===== src/rtl/hazard_pkg.sv =====
// Shared definitions for the hazard / forwarding unit.
//   state_e     : load-use stall FSM states
//   SEL_REGFILE : forward-select code meaning "read from register file"
//   sel_width   : width of a forward select able to name buffers 1..n plus 0
package hazard_pkg;

   typedef enum logic {
      RUN   = 1'b0,
      STALL = 1'b1
   } state_e;

   localparam int SEL_REGFILE = 0;

   function automatic int sel_width(input int num_stages);
      return (num_stages < 1) ? 1 : $clog2(num_stages + 1);
   endfunction

endpackage


===== src/rtl/fwd_match.sv =====
// Priority matcher for one ALU operand.
// Ports:
//   src_i       : operand register address
//   used_i      : operand is actually read
//   stage_wb_i  : per-buffer write-back enable (bit k-1 = buffer k)
//   stage_dst_i : per-buffer destination (slice k-1 = buffer k)
//   sel_o       : 0 = register file, k = youngest matching buffer k
//   hit1_o      : operand matches buffer 1 (youngest)
module fwd_match
   import hazard_pkg::*;
#(
   parameter int REG_ADDR_W = 3,
   parameter int NUM_STAGES = 2,
   parameter int ZERO_REG   = 1,
   localparam int SEL_W     = sel_width(NUM_STAGES)
) (
   input  logic [REG_ADDR_W-1:0]            src_i,
   input  logic                             used_i,
   input  logic [NUM_STAGES-1:0]            stage_wb_i,
   input  logic [NUM_STAGES*REG_ADDR_W-1:0] stage_dst_i,
   output logic [SEL_W-1:0]                 sel_o,
   output logic                             hit1_o
);

   logic                  src_live;
   logic [NUM_STAGES-1:0] hit;

   // A hard-wired zero register is never produced by any buffer.
   assign src_live = used_i && !((ZERO_REG != 0) && (src_i == '0));

   always_comb begin
      hit = '0;
      for (int k = 0; k < NUM_STAGES; k++) begin
         hit[k] = src_live && stage_wb_i[k] &&
                  (stage_dst_i[k*REG_ADDR_W +: REG_ADDR_W] == src_i);
      end
   end

   // Scan oldest to youngest so the youngest match overwrites older ones.
   always_comb begin
      sel_o = SEL_W'(SEL_REGFILE);
      for (int k = NUM_STAGES - 1; k >= 0; k--) begin
         if (hit[k]) begin
            sel_o = SEL_W'(k + 1);
         end
      end
   end

   assign hit1_o = hit[0];

endmodule


===== src/rtl/hazard_forward_unit.sv =====
// Data-hazard unit: operand forwarding selects plus load-use stall control.
// Ports:
//   clk, rst                 : clock, synchronous active-high reset
//   id_valid                 : decode-stage instruction present
//   id_src1/2, id_src1/2_used: operand addresses and read enables
//   stage_wb/load/dst        : downstream buffer info (buffer 1 = youngest)
//   flush                    : squash decode instruction, abort any stall
//   stall                    : hold PC and decode (combinational)
//   ex_bubble                : execute stage holds a bubble (registered)
//   fwd_sel1/2               : ALU operand source, 0 = regfile (registered)
//
// state | meaning
// ------+-----------------------------------------------------------
// RUN   | normal flow; a load-use hazard stalls this same cycle
// STALL | holding decode for the remaining load-latency cycles
module hazard_forward_unit
   import hazard_pkg::*;
#(
   parameter int REG_ADDR_W   = 3,
   parameter int NUM_STAGES   = 2,
   parameter int LOAD_LATENCY = 1,
   parameter int ZERO_REG     = 1,
   localparam int SEL_W       = sel_width(NUM_STAGES)
) (
   input  logic                             clk,
   input  logic                             rst,
   input  logic                             id_valid,
   input  logic [REG_ADDR_W-1:0]            id_src1,
   input  logic [REG_ADDR_W-1:0]            id_src2,
   input  logic                             id_src1_used,
   input  logic                             id_src2_used,
   input  logic [NUM_STAGES-1:0]            stage_wb,
   input  logic [NUM_STAGES-1:0]            stage_load,
   input  logic [NUM_STAGES*REG_ADDR_W-1:0] stage_dst,
   input  logic                             flush,
   output logic                             stall,
   output logic                             ex_bubble,
   output logic [SEL_W-1:0]                 fwd_sel1,
   output logic [SEL_W-1:0]                 fwd_sel2
);

   localparam logic [2:0] LAT_M1 = 3'(LOAD_LATENCY - 1);

   state_e           state_q, state_d;
   logic [2:0]       cnt_q, cnt_d;
   logic [SEL_W-1:0] sel1_c, sel2_c;
   logic             hit1_a, hit1_b;
   logic             hazard;
   logic             ex_bubble_q;
   logic [SEL_W-1:0] fwd_sel1_q, fwd_sel2_q;
   logic             unused_stage_load;

   // Only buffer 1 can cause a load-use stall; older loads forward normally.
   assign unused_stage_load = ^stage_load;

   fwd_match #(
      .REG_ADDR_W (REG_ADDR_W),
      .NUM_STAGES (NUM_STAGES),
      .ZERO_REG   (ZERO_REG)
   ) u_match_src1 (
      .src_i       (id_src1),
      .used_i      (id_src1_used),
      .stage_wb_i  (stage_wb),
      .stage_dst_i (stage_dst),
      .sel_o       (sel1_c),
      .hit1_o      (hit1_a)
   );

   fwd_match #(
      .REG_ADDR_W (REG_ADDR_W),
      .NUM_STAGES (NUM_STAGES),
      .ZERO_REG   (ZERO_REG)
   ) u_match_src2 (
      .src_i       (id_src2),
      .used_i      (id_src2_used),
      .stage_wb_i  (stage_wb),
      .stage_dst_i (stage_dst),
      .sel_o       (sel2_c),
      .hit1_o      (hit1_b)
   );

   // Decode inputs are only evaluated in RUN.
   assign hazard = (state_q == RUN) && id_valid && !flush &&
                   stage_load[0] && (hit1_a || hit1_b);

   always_ff @(posedge clk) begin
      if (rst) begin
         state_q <= RUN;
         cnt_q   <= 3'd0;
      end else begin
         state_q <= state_d;
         cnt_q   <= cnt_d;
      end
   end

   // The RUN cycle that detects the hazard is itself the first stall cycle,
   // so STALL covers LOAD_LATENCY-1 further cycles: it leaves on the edge
   // where the counter decrements to zero.
   always_comb begin
      state_d = state_q;
      cnt_d   = cnt_q;
      if (flush) begin
         state_d = RUN;
         cnt_d   = 3'd0;
      end else begin
         unique case (state_q)
            RUN: begin
               if (hazard && (LAT_M1 != 3'd0)) begin
                  state_d = STALL;
                  cnt_d   = LAT_M1;
               end else begin
                  cnt_d   = 3'd0;
               end
            end
            STALL: begin
               if (cnt_q <= 3'd1) begin
                  state_d = RUN;
                  cnt_d   = 3'd0;
               end else begin
                  cnt_d   = cnt_q - 3'd1;
               end
            end
            default: begin
               state_d = RUN;
               cnt_d   = 3'd0;
            end
         endcase
      end
   end

   always_comb begin
      stall = 1'b0;
      if (!flush) begin
         stall = (state_q == STALL) || hazard;
      end
   end

   always_ff @(posedge clk) begin
      if (rst || stall || flush || !id_valid) begin
         fwd_sel1_q  <= SEL_W'(SEL_REGFILE);
         fwd_sel2_q  <= SEL_W'(SEL_REGFILE);
         ex_bubble_q <= 1'b1;
      end else begin
         fwd_sel1_q  <= sel1_c;
         fwd_sel2_q  <= sel2_c;
         ex_bubble_q <= 1'b0;
      end
   end

   assign fwd_sel1  = fwd_sel1_q;
   assign fwd_sel2  = fwd_sel2_q;
   assign ex_bubble = ex_bubble_q;

endmodule


===== config.mk =====
export PLATFORM = asap7
export DESIGN_NAME = hazard_forward_unit
export DESIGN_NICKNAME = d
export VERILOG_FILES = /design/src/rtl/hazard_pkg.sv /design/src/rtl/fwd_match.sv /design/src/rtl/hazard_forward_unit.sv
export SDC_FILE = /design/constraint.sdc
export NUM_CORES = 1
export LEC_CHECK = 0
export ABC_AREA = 1
export BUFFER_PORTS_ARGS = -buffer_cell BUFx2_ASAP7_75t_R
export CAP_MARGIN = 20
export CELL_PAD_IN_SITES_DETAIL_PLACEMENT = 0
export CELL_PAD_IN_SITES_GLOBAL_PLACEMENT = 1
export CORE_ASPECT_RATIO = 1.2
export CORE_MARGIN = 3
export CORE_UTILIZATION = 32
export CORNER = TC
export DETAILED_ROUTE_END_ITERATION = 8
export PLACE_DENSITY = 0.83
export SLEW_MARGIN = 30
export SYNTH_ARGS = -nofsm -noshare
export SYNTH_HDL_FRONTEND = slang
export SYNTH_SLANG_ARGS = --single-unit

===== constraint.sdc =====
# times in ps, capacitances in fF
create_clock -name clk -period 160 [get_ports clk]
set_input_delay 8 -clock clk [delete_from_list [all_inputs] [get_ports clk]]
set_output_delay 8 -clock clk [all_outputs]
set_load 1 [all_outputs]

==> impl_results.md, run 1 <==
- Setup crit end kind: register
- Synth Instances: 76
- RR Endpoint: cnt_q[1]
- Critical register-to-register path startpoint: state_q
- Proportion of netlist area held by the largest area contributor: 28.5%
- Period utilization: 97.8%
- Total Die Area: 129 µm²
- Sequential element share of the synthesized area: 28.5%
- Cell at the root of the clock tree: BUFx2
- Number of synthesis warnings: 1
- Critical path fanouts, max: 3
- Number of distinct library cells after synthesis: 21
- Final Max Tran Viols: 0
- Final setup violation count: 0
- Std cell rows: 20
- I/O pins: 28
- CTS sink cnt: 9
- Pwr/cell area: 11,600 nW/µm²
- Antenna fix cells: 0
- Number of vias after detailed routing: 688
- Share of async-settable or async-resettable flops after synthesis: 0%
- Required @ worst endpoint: 190 ps
- First-pass GRT wire length: 317 µm
- Total global routing overflow: 0
- Average detailed-routed wire length per instance: 1.29 µm
- Setup crit start: state_q
- Final critical path time including I/O delays and setup: 157 ps
- Worst-case clock skew: 3.18 ps
- Core area: 26.2 µm²
- Die extent in x: 10.9 µm
- Seq cells post-synth: 9
- Chip Height: 11.9 µm
- Worst min-delay path category: in -> reg
- Worst-margin pin slew: 55.0 ps
- Most repeated cell in the gate-level netlist after synthesis: INVx1
- Register-to-Register Setup Slack: 3 ps
- Count of input and output buffers: 26
- Largest net degree at the start of global routing: 6
- Share of final-layout standard cells stronger than drive strength 1: 57.9%
- H-tree levels: 1
- Final RePlAce weighted congestion: 0.487
- Depth of the most critical reg-to-reg path: 4
- Top cells by area in the synthesized netlist: DFFHQNx1, XNOR2x2, NOR2x2, INVx1, NOR2x1
- Initial DRC Count: 3
- # DRC: 0
- Total Nets Final: 144
- Dominant synthesized flop cell: DFFHQNx1
- # Max-Cap Violations: 0
- Mapped Nets: 98
- First-pass DRT Iterations: 4
- Detailed placer's ending HPWL: 201 µm
- Category of the critical setup timing path: reg -> reg
- Setup crit end: cnt_q[1]
- Worst hold slack after final layout: 11.3 ps
- Total routing usage reported by global routing: 2.04%
- Clk Latency, worst-skew pair: 39 ps
- Number of buffers created by CTS: 3
- Leading cell types by count after synthesis: INVx1, DFFHQNx1, NOR2x1, XNOR2x2
- Detailed-route wire length: 207 µm
- Max Freq: 6390 MHz
- Vias in the first global route: 701
- Leakage power: 11.7 nW
- Area added between synthesis and finish: 51.3%
- TritonCTS clock tree: built
- Initial Utilization: 35.1%
- Unrepaired setup endpoints after global routing: yes
- Placed inst area: 13.4 µm²
- Cell taking the most area after synthesis: DFFHQNx1
- Post-synthesis average cell area: 0.121 µm²
- Via density: 4.27
- Relative slew slack: 82.8%
- Maximum root-to-sink buffer count: 2
- Clock slew at the register clock pins of the worst setup and hold paths: 18 ps
- DRT antenna net count: 0
- Hold violation total from the final report: 0
- Post-synth design cell area: 9.22 µm²
- Status: complete, no violations
- Crit path launch type: register
- Arrival time at the worst endpoint: 186 ps
- Post-CTS Hold Fix Bufs: 0
- Worst IR drop on VDD: 0.00537 V
- Finished Cell Area: 13.9 µm²
-- area by class of cell --
cell class	count	area [µm²]
timing repair buffer	41	3.25
clock buffer	4	0.292
tap	40	1.17
sequential	9	2.62
inverter	19	0.889
fill	154	12.3
multi-input combinational	48	5.72
-- through the flow --
stage | total power [mW] | cells | worst slack, ps | utilization, % | setup TNS (ps)
2_1_floorplan | 0.0956 | 76 | -20.5 | - | -41.6
3_3_place_gp | 0.116 | 155 | -25.3 | 51.1 | -132
3_5_place_dp | 0.116 | 155 | -27.1 | 51.1 | -146
4_1_cts | 0.162 | 160 | 0.590 | 52.6 | 0
5_1_grt | 0.166 | 161 | -1.93 | 53.1 | -1.93
6_report | 0.161 | 161 | 3.47 | 53.1 | 0
-- worst max-delay path: stages (launching register included) --
cell      delay, ps
DFFHQNx1         55
OR3x1            34
AO21x1           26
INVx2            10
OA21x2           21
-- power by group --
group	internal (mW)	leakage [nW]	switching [mW]
combinational	0.0260	9.51	0.0204
clock	0.0252	0.273	0.0222
sequential	0.0672	1.97	0.000111
total	0.118	11.7	0.0427
-- metal layers --
layer / vias to the layer above / global-route usage, % / wire length, µm
M3: 36 / 3.57 / 81
M4: 13 / 3.34 / 58
M7: - / 0 / 0
M5: 0 / 0.980 / 15
M2: 323 / 2.43 / 52
M6: 0 / 0 / 0
M1: 316 / - / -
-- logic make-up (layout without fill, tap and decap cells) --
group	Yosys count	in the layout	share of synthesized area, %
flip-flops	9	9	28.5
AO/OA/AOI/OAI	8	8	9.65
XOR/XNOR	9	9	15.7
buffers and inverters	19	64	9.49
AND/OR/NAND/NOR	31	31	36.7
-- flip-flops by register name (all words and copies together) (netlist names) --
name,count
cnt_q,3
fwd_sel1,2
fwd_sel2,2
ex_bubble,1
state_q,1
-- worst min-delay path by stage --
stage | from | end | depth (start not counted)
after global placement | rst | cnt_q[2] | 4
after CTS | rst | state_q | 4
after floorplan | flush | stall | 1
after detailed placement | rst | state_q | 4
after global routing | rst | state_q | 4
final | rst | state_q | 4
-- cell usage in the layout (no fill, tap or decap), drive strengths merged, types with 3 or more instances in the layout --
cell type,synthesis,layout
AND2,3,3
AOI21,3,3
BUF,0,45
DFFHQN,9,9
INV,19,19
NAND2,6,6
NOR2,13,13
OAI21,3,3
XNOR2,6,6
XOR2,3,3
-- repair_timing --
action	in CTS	in global routing
pin swaps	4	4
setup buffers	2	1
setup endpoints to repair	1	3
hold endpoints to repair	0	0
resized for setup	1	3
(Power assumes the default switching activity.)
==> run 2, diff against run 1 <==
--- a/config.mk
+++ b/config.mk
@@ -5,17 +5,16 @@
 export SDC_FILE = /design/constraint.sdc
 export NUM_CORES = 1
 export LEC_CHECK = 0
-export ABC_AREA = 1
-export BUFFER_PORTS_ARGS = -buffer_cell BUFx2_ASAP7_75t_R
 export CAP_MARGIN = 20
 export CELL_PAD_IN_SITES_DETAIL_PLACEMENT = 0
 export CELL_PAD_IN_SITES_GLOBAL_PLACEMENT = 1
 export CORE_ASPECT_RATIO = 1.2
 export CORE_MARGIN = 3
-export CORE_UTILIZATION = 32
+export CORE_UTILIZATION = 40
 export CORNER = TC
 export DETAILED_ROUTE_END_ITERATION = 8
-export PLACE_DENSITY = 0.83
+export DONT_BUFFER_PORTS = 1
+export PLACE_DENSITY = 0.82
 export SLEW_MARGIN = 30
 export SYNTH_ARGS = -nofsm -noshare
 export SYNTH_HDL_FRONTEND = slang
==> impl_results.md, run 2 <==
- Average detailed-routed wire length per instance: 1.77 µm
- H-tree levels: 1
- Total power after layout: 0.145 mW
- CTS sink cnt: 9
- CP cell instances: AND4x1 -> AND2x2 -> AND4x2
- Synth Instances: 60
- Number of buffers created by CTS: 3
- Finished Cell Area: 11.1 µm²
- Register ranked first by flip-flop count: cnt_q
- Detailed placer's ending HPWL: 182 µm
- Final setup violation count: 2
- Worst IR drop on VDD: 0.00427 V
- RR Endpoint: fwd_sel2[1]
- Final critical path time including I/O delays and setup: 168 ps
- M2 Use GR: 3.28%
- DRT antenna net count: 0
- Maximum root-to-sink buffer count: 2
- Required @ worst endpoint: 186 ps
- Top cells by area in the synthesized netlist: DFFHQNx1, XNOR2x2, XOR2x2, OA31x2, INVx1
- Proportion of netlist area held by the largest area contributor: 31.1%
- Initial DRC Count: 12
- Hold Crit Endpoint: fwd_sel1[1]
- Placed inst area: 9.68 µm²
- Startpoint of the worst hold path: stage_dst[5]
- Seq cells post-synth: 9
- # Max-Cap Violations: 0
- Period utilization: 105%
- Worst Hold Path Cells: 2
- Detailed-route wire length: 205 µm
- I/O pins: 28
- Xor/xnor cell area share of the yosys netlist: 22.8%
- Sum of M3 wire segment lengths after detailed routing: 70 µm
- Minimum setup slack in the final design: -7.61 ps
- Die extent in x: 10.2 µm
- Grt M3 use: 3.23%
- Setup crit end kind: register
- Leakage power: 8.47 nW
- Crit path launch type: register
- First-pass DRT Iterations: 2
- Number of gates resized after CTS: 0
- TritonCTS clock tree: built
- Arrival time at the worst endpoint: 194 ps
- Main combinational cell family by area after synthesis: simple AND/OR/NAND/NOR gates
- Most used cells in the layout excluding fill and tap cells: BUFx2, XNOR2x2, DFFHQNx1, INVx1
- Clock slew at the register clock pins of the worst setup and hold paths: 17 ps
- Antenna fix cells: 0
- Worst hold slack after final layout: 2.20 ps
- Final core area utilization: 58.1%
- Max Freq: 5970 MHz
- Post-synth design cell area: 8.43 µm²
- Share of the synthesized area in compound gates (AO/OA/AOI/OAI): 13.7%
- Clk Latency, worst-skew pair: 38 ps
- Critical register-to-register path startpoint: state_q
- Total Die Area: 112 µm²
- Critical path fanouts, max: 4
- Number of synthesis warnings: 1
- # DRC: 0
- Number of vias after detailed routing: 592
- Sum of buffers and inverters on the critical path: 0
- Stage delay of the slowest cell on the critical path: 62 ps
- Count of cell instances traversed by the critical path: 3
- Area added between synthesis and finish: 31.5%
- Hold violation total from the final report: 0
- Register-to-Register Setup Slack: -8 ps
- Core area: 19.1 µm²
- Total routing usage reported by global routing: 2.30%
- Pwr/cell area: 13,100 nW/µm²
- Max FFs per register: 3
- M4 wirelength from detailed routing: 52 µm
- Number of distinct library cells after synthesis: 20
- Adder-Cell Fraction of Synth Area: 0%
- Cell taking the most area after synthesis: DFFHQNx1
- Leading cell types by count after synthesis: DFFHQNx1, XNOR2x2, INVx1, NAND2x1, NOR2x1
- Final RePlAce weighted congestion: 0.461
- Largest net degree at the start of global routing: 6
- Worst min-delay path category: in -> reg
- Unrepaired setup endpoints after global routing: yes
- Worst-path cell with the longest stage delay: DFFHQNx1
- Initial Utilization: 44.2%
- Share of final-layout standard cells stronger than drive strength 1: 52.4%
- Sequential element share of the synthesized area: 31.1%
- Total global routing overflow: 0
- Depth of the most critical reg-to-reg path: 3
- Most frequent standard cell in the layout excluding fill and tap cells: BUFx2
- WL M2: 52 µm
- Post-synthesis average cell area: 0.140 µm²
- Violated checks: setup timing
- Worst-margin pin slew: 40.9 ps
- Status: finished, violations left
- Dominant synthesized flop cell: DFFHQNx1
- Category of cells accounting for the largest share of critical-path delay: simple AND/OR/NAND/NOR gates
- First-pass GRT wire length: 310 µm
- Worst-case clock skew: 2.14 ps
- Vias in the first global route: 639
- Relative slew slack: 87.2%
- Basic-gate share of the synthesized area counting and, or, nand and nor cells: 28.2%
- Category of the critical setup timing path: reg -> reg
- Most used routing layer: M2
- Std cell rows: 17
- Share of async-settable or async-resettable flops after synthesis: 0%
- Via density: 5.10
- Count of input and output buffers: 0
- Cell at the root of the clock tree: BUFx2
- Chip Height: 11.0 µm
- Final Max Tran Viols: 0
- Mapped Nets: 82
- Total Nets Final: 105
- Routing usage on M4: 2.67%
==> run 2: cell type report <==
cell class | instances | area, µm²
clock buffer | 4 | 0.292
multi-input combinational | 43 | 5.45
timing repair buffer | 18 | 1.37
fill | 99 | 8.00
inverter | 8 | 0.350
sequential | 9 | 2.62
tap | 34 | 0.991
==> run 2: stage by stage <==
stage,setup TNS (ps),worst slack [ps],instances
2_1_floorplan,-30.2,-15.5,60
3_3_place_gp,-29.0,-8.71,97
3_5_place_dp,-34.7,-10.2,97
4_1_cts,-16.1,-7.92,115
5_1_grt,-34.1,-12.8,116
6_report,-14.7,-7.61,116
==> run 2: metal layers <==
layer  vias up  part of all wire (%)
M5           0                    15
M2         281                    25
M6           0                     0
M7           -                     0
M1         249                     -
M4          13                    25
M3          49                    34
==> run 2: worst max-delay path by stage <==
stage	startpoint	to	slack [ps]
global route	state_q	fwd_sel2[1]	-13
detailed placement	state_q	fwd_sel2[1]	-10
finish	state_q	fwd_sel2[1]	-8
global placement	state_q	fwd_sel2[1]	-9
floorplan	state_q	fwd_sel2[1]	-15
CTS	state_q	fwd_sel2[1]	-8
==> run 2: repair_timing <==
item,in CTS,in global routing
hold buffers,14,0
endpoints found under the hold margin,7,0
setup buffers,0,1
setup endpoints to repair,4,5
pin swaps,2,1
==> run 2: logic make-up (layout without fill, tap and decap cells) <==
logic type / Yosys count / after routing
buffers and inverters: 8 / 30
AOI/OAI and AO/OA: 8 / 8
xor gates and xnor gates: 12 / 12
DFF: 9 / 9
and+or+nand+nor: 23 / 23
==> run 2: power by group <==
group	internal, mW	switching [mW]	total [mW]	leakage [nW]
clock	0.0252	0.0222	0.0474	0.273
combinational	0.0203	0.00989	0.0302	6.23
sequential	0.0672	0.000104	0.0673	1.97
total	0.113	0.0322	0.145	8.47
==> run 3, diff against run 2 <==
--- a/config.mk
+++ b/config.mk
@@ -15,6 +15,7 @@
 export DETAILED_ROUTE_END_ITERATION = 8
 export DONT_BUFFER_PORTS = 1
 export PLACE_DENSITY = 0.82
+export SETUP_SLACK_MARGIN = 30.0
 export SLEW_MARGIN = 30
 export SYNTH_ARGS = -nofsm -noshare
 export SYNTH_HDL_FRONTEND = slang
==> impl_results.md, run 3 (synthesized netlist as in run 2, its figures left out) <==
- Status: finished, violations left
- Violated checks: setup timing
- Critical path fanouts, max: 3
- Final setup violation count: 2
- Worst-margin pin slew: 41.9 ps
- First-pass GRT wire length: 288 µm
- Finished Layout Cells: 112
- Category of the critical setup timing path: reg -> reg
- Setup total negative slack: -4.93 ps
- Hold violation total from the final report: 0
- Dpl cells: 96
- Total global routing overflow: 0
- Maximum root-to-sink buffer count: 2
- DRT antenna net count: 0
- Cell at the root of the clock tree: BUFx2
- Worst IR drop on VDD: 0.00407 V
- Category of cells accounting for the largest share of critical-path delay: simple AND/OR/NAND/NOR gates
- # Max-Cap Violations: 0
- Area added between synthesis and finish: 27.9%
- Worst hold slack after final layout: 0.813 ps
- Number of buffers created by CTS: 3
- # DRC: 0
- Count of input and output buffers: 0
- Average detailed-routed wire length per instance: 1.75 µm
- Worst-case clock skew: 2.33 ps
- Clk Latency, worst-skew pair: 38 ps
- Number of vias after detailed routing: 580
- Minimum setup slack in the final design: -3.09 ps
- Detailed placer's ending HPWL: 178 µm
- Chip Height: 11.0 µm
- CP cell instances: AND4x1 -> AND2x2 -> AND4x2
- Final RePlAce weighted congestion: 0.461
- Core area: 19.1 µm²
- Placed inst area: 9.59 µm²
- Worst min-delay path category: in -> reg
- Total Nets Final: 101
- Pwr/cell area: 13,300 nW/µm²
- Period utilization: 102%
- Stage delay of the slowest cell on the critical path: 59 ps
- Number of gates resized after CTS: 0
- Vias in the first global route: 580
- Initial DRC Count: 1
- Die extent in x: 10.2 µm
- First-pass DRT Iterations: 2
- Max Freq: 6130 MHz
- CTS sink cnt: 9
- Finished Cell Area: 10.8 µm²
- Most used cells in the layout excluding fill and tap cells: BUFx2, XNOR2x2, DFFHQNx1, INVx1
- Initial Utilization: 44.2%
- Final core area utilization: 56.5%
- Max FFs per register: 3
- Most frequent standard cell in the layout excluding fill and tap cells: BUFx2
- TritonCTS clock tree: built
- Leakage power: 8.02 nW
- Worst-path cell with the longest stage delay: DFFHQNx1
- Required @ worst endpoint: 186 ps
- Final Max Tran Viols: 0
- Antenna fix cells: 0
- Final critical path time including I/O delays and setup: 163 ps
- I/O pins: 28
- H-tree levels: 1
- Crit path launch type: register
- Unrepaired setup endpoints after global routing: yes
- Std cell rows: 17
- Setup crit end kind: register
- Share of final-layout standard cells stronger than drive strength 1: 50.0%
- Detailed-route wire length: 196 µm
- Clock slew at the register clock pins of the worst setup and hold paths: 17 ps
- Relative slew slack: 86.9%
- Total routing usage reported by global routing: 2.17%
- Register ranked first by flip-flop count: cnt_q
- Largest net degree at the start of global routing: 6
- Sum of buffers and inverters on the critical path: 0
- Fill count: 102
- Total Die Area: 112 µm²
- Via density: 5.18
- Arrival time at the worst endpoint: 189 ps
## run 3: path summary, 6_finish.rpt
kind | to | cells past startpoint | slack, ps | from
worst max-delay path | fwd_sel2[1] | 3 | -3 | state_q
worst min-delay path | ex_bubble | 4 | 0.8 | flush
worst min register to register | cnt_q[2] | 1 | 54 | cnt_q[2]
worst max register to register | fwd_sel2[1] | 3 | -3 | state_q
## run 3: routing by layer
layer  GRT usage [%]  wire, µm
M2              2.69        50
M5              2.78        33
M4              2.85        52
M3              2.96        60
M7                 0         0
M6                 0         0
## run 3: layout make-up
| cell class | instances | area (µm²) | share of cell area, % |
|---|---|---|---|
| Clock buffer | 4 | 0.292 | 2.71 |
| Inverter | 8 | 0.350 | 3.25 |
| Multi-Input combinational cell | 43 | 5.45 | 50.6 |
| Sequential cell | 9 | 2.62 | 24.4 |
| Tap cell | 34 | 0.991 | 9.20 |
| Timing Repair Buffer | 14 | 1.06 | 9.88 |
## run 3: what timing repair did
| item | CTS | global route |
|---|---|---|
| gates cloned | 0 | 0 |
| hold buffers | 11 | 0 |
| hold endpoints to repair | 8 | 0 |
| pin swaps | 1 | 0 |
| setup endpoints to repair | 7 | 9 |
| setup buffers | 1 | 0 |
## run 3: tightest hold or removal path, stage by stage
cell	delay, ps
INVx1	5
AND3x1	17
OAI21x1	13
NAND2x1	10
## run 3: power by group
part           internal (mW)  switching [mW]
clock                 0.0252          0.0220
sequential            0.0672        0.000106
combinational         0.0195         0.00952
## run 3: per-stage QoR
stage	setup WS, ps	power (mW)
after global routing	-6.92	0.148
after CTS	-2.88	0.144
after floorplan	-15.1	0.0918
after detailed placement	-5.42	0.0932
after global placement	-4.12	0.0930
final	-3.09	0.144
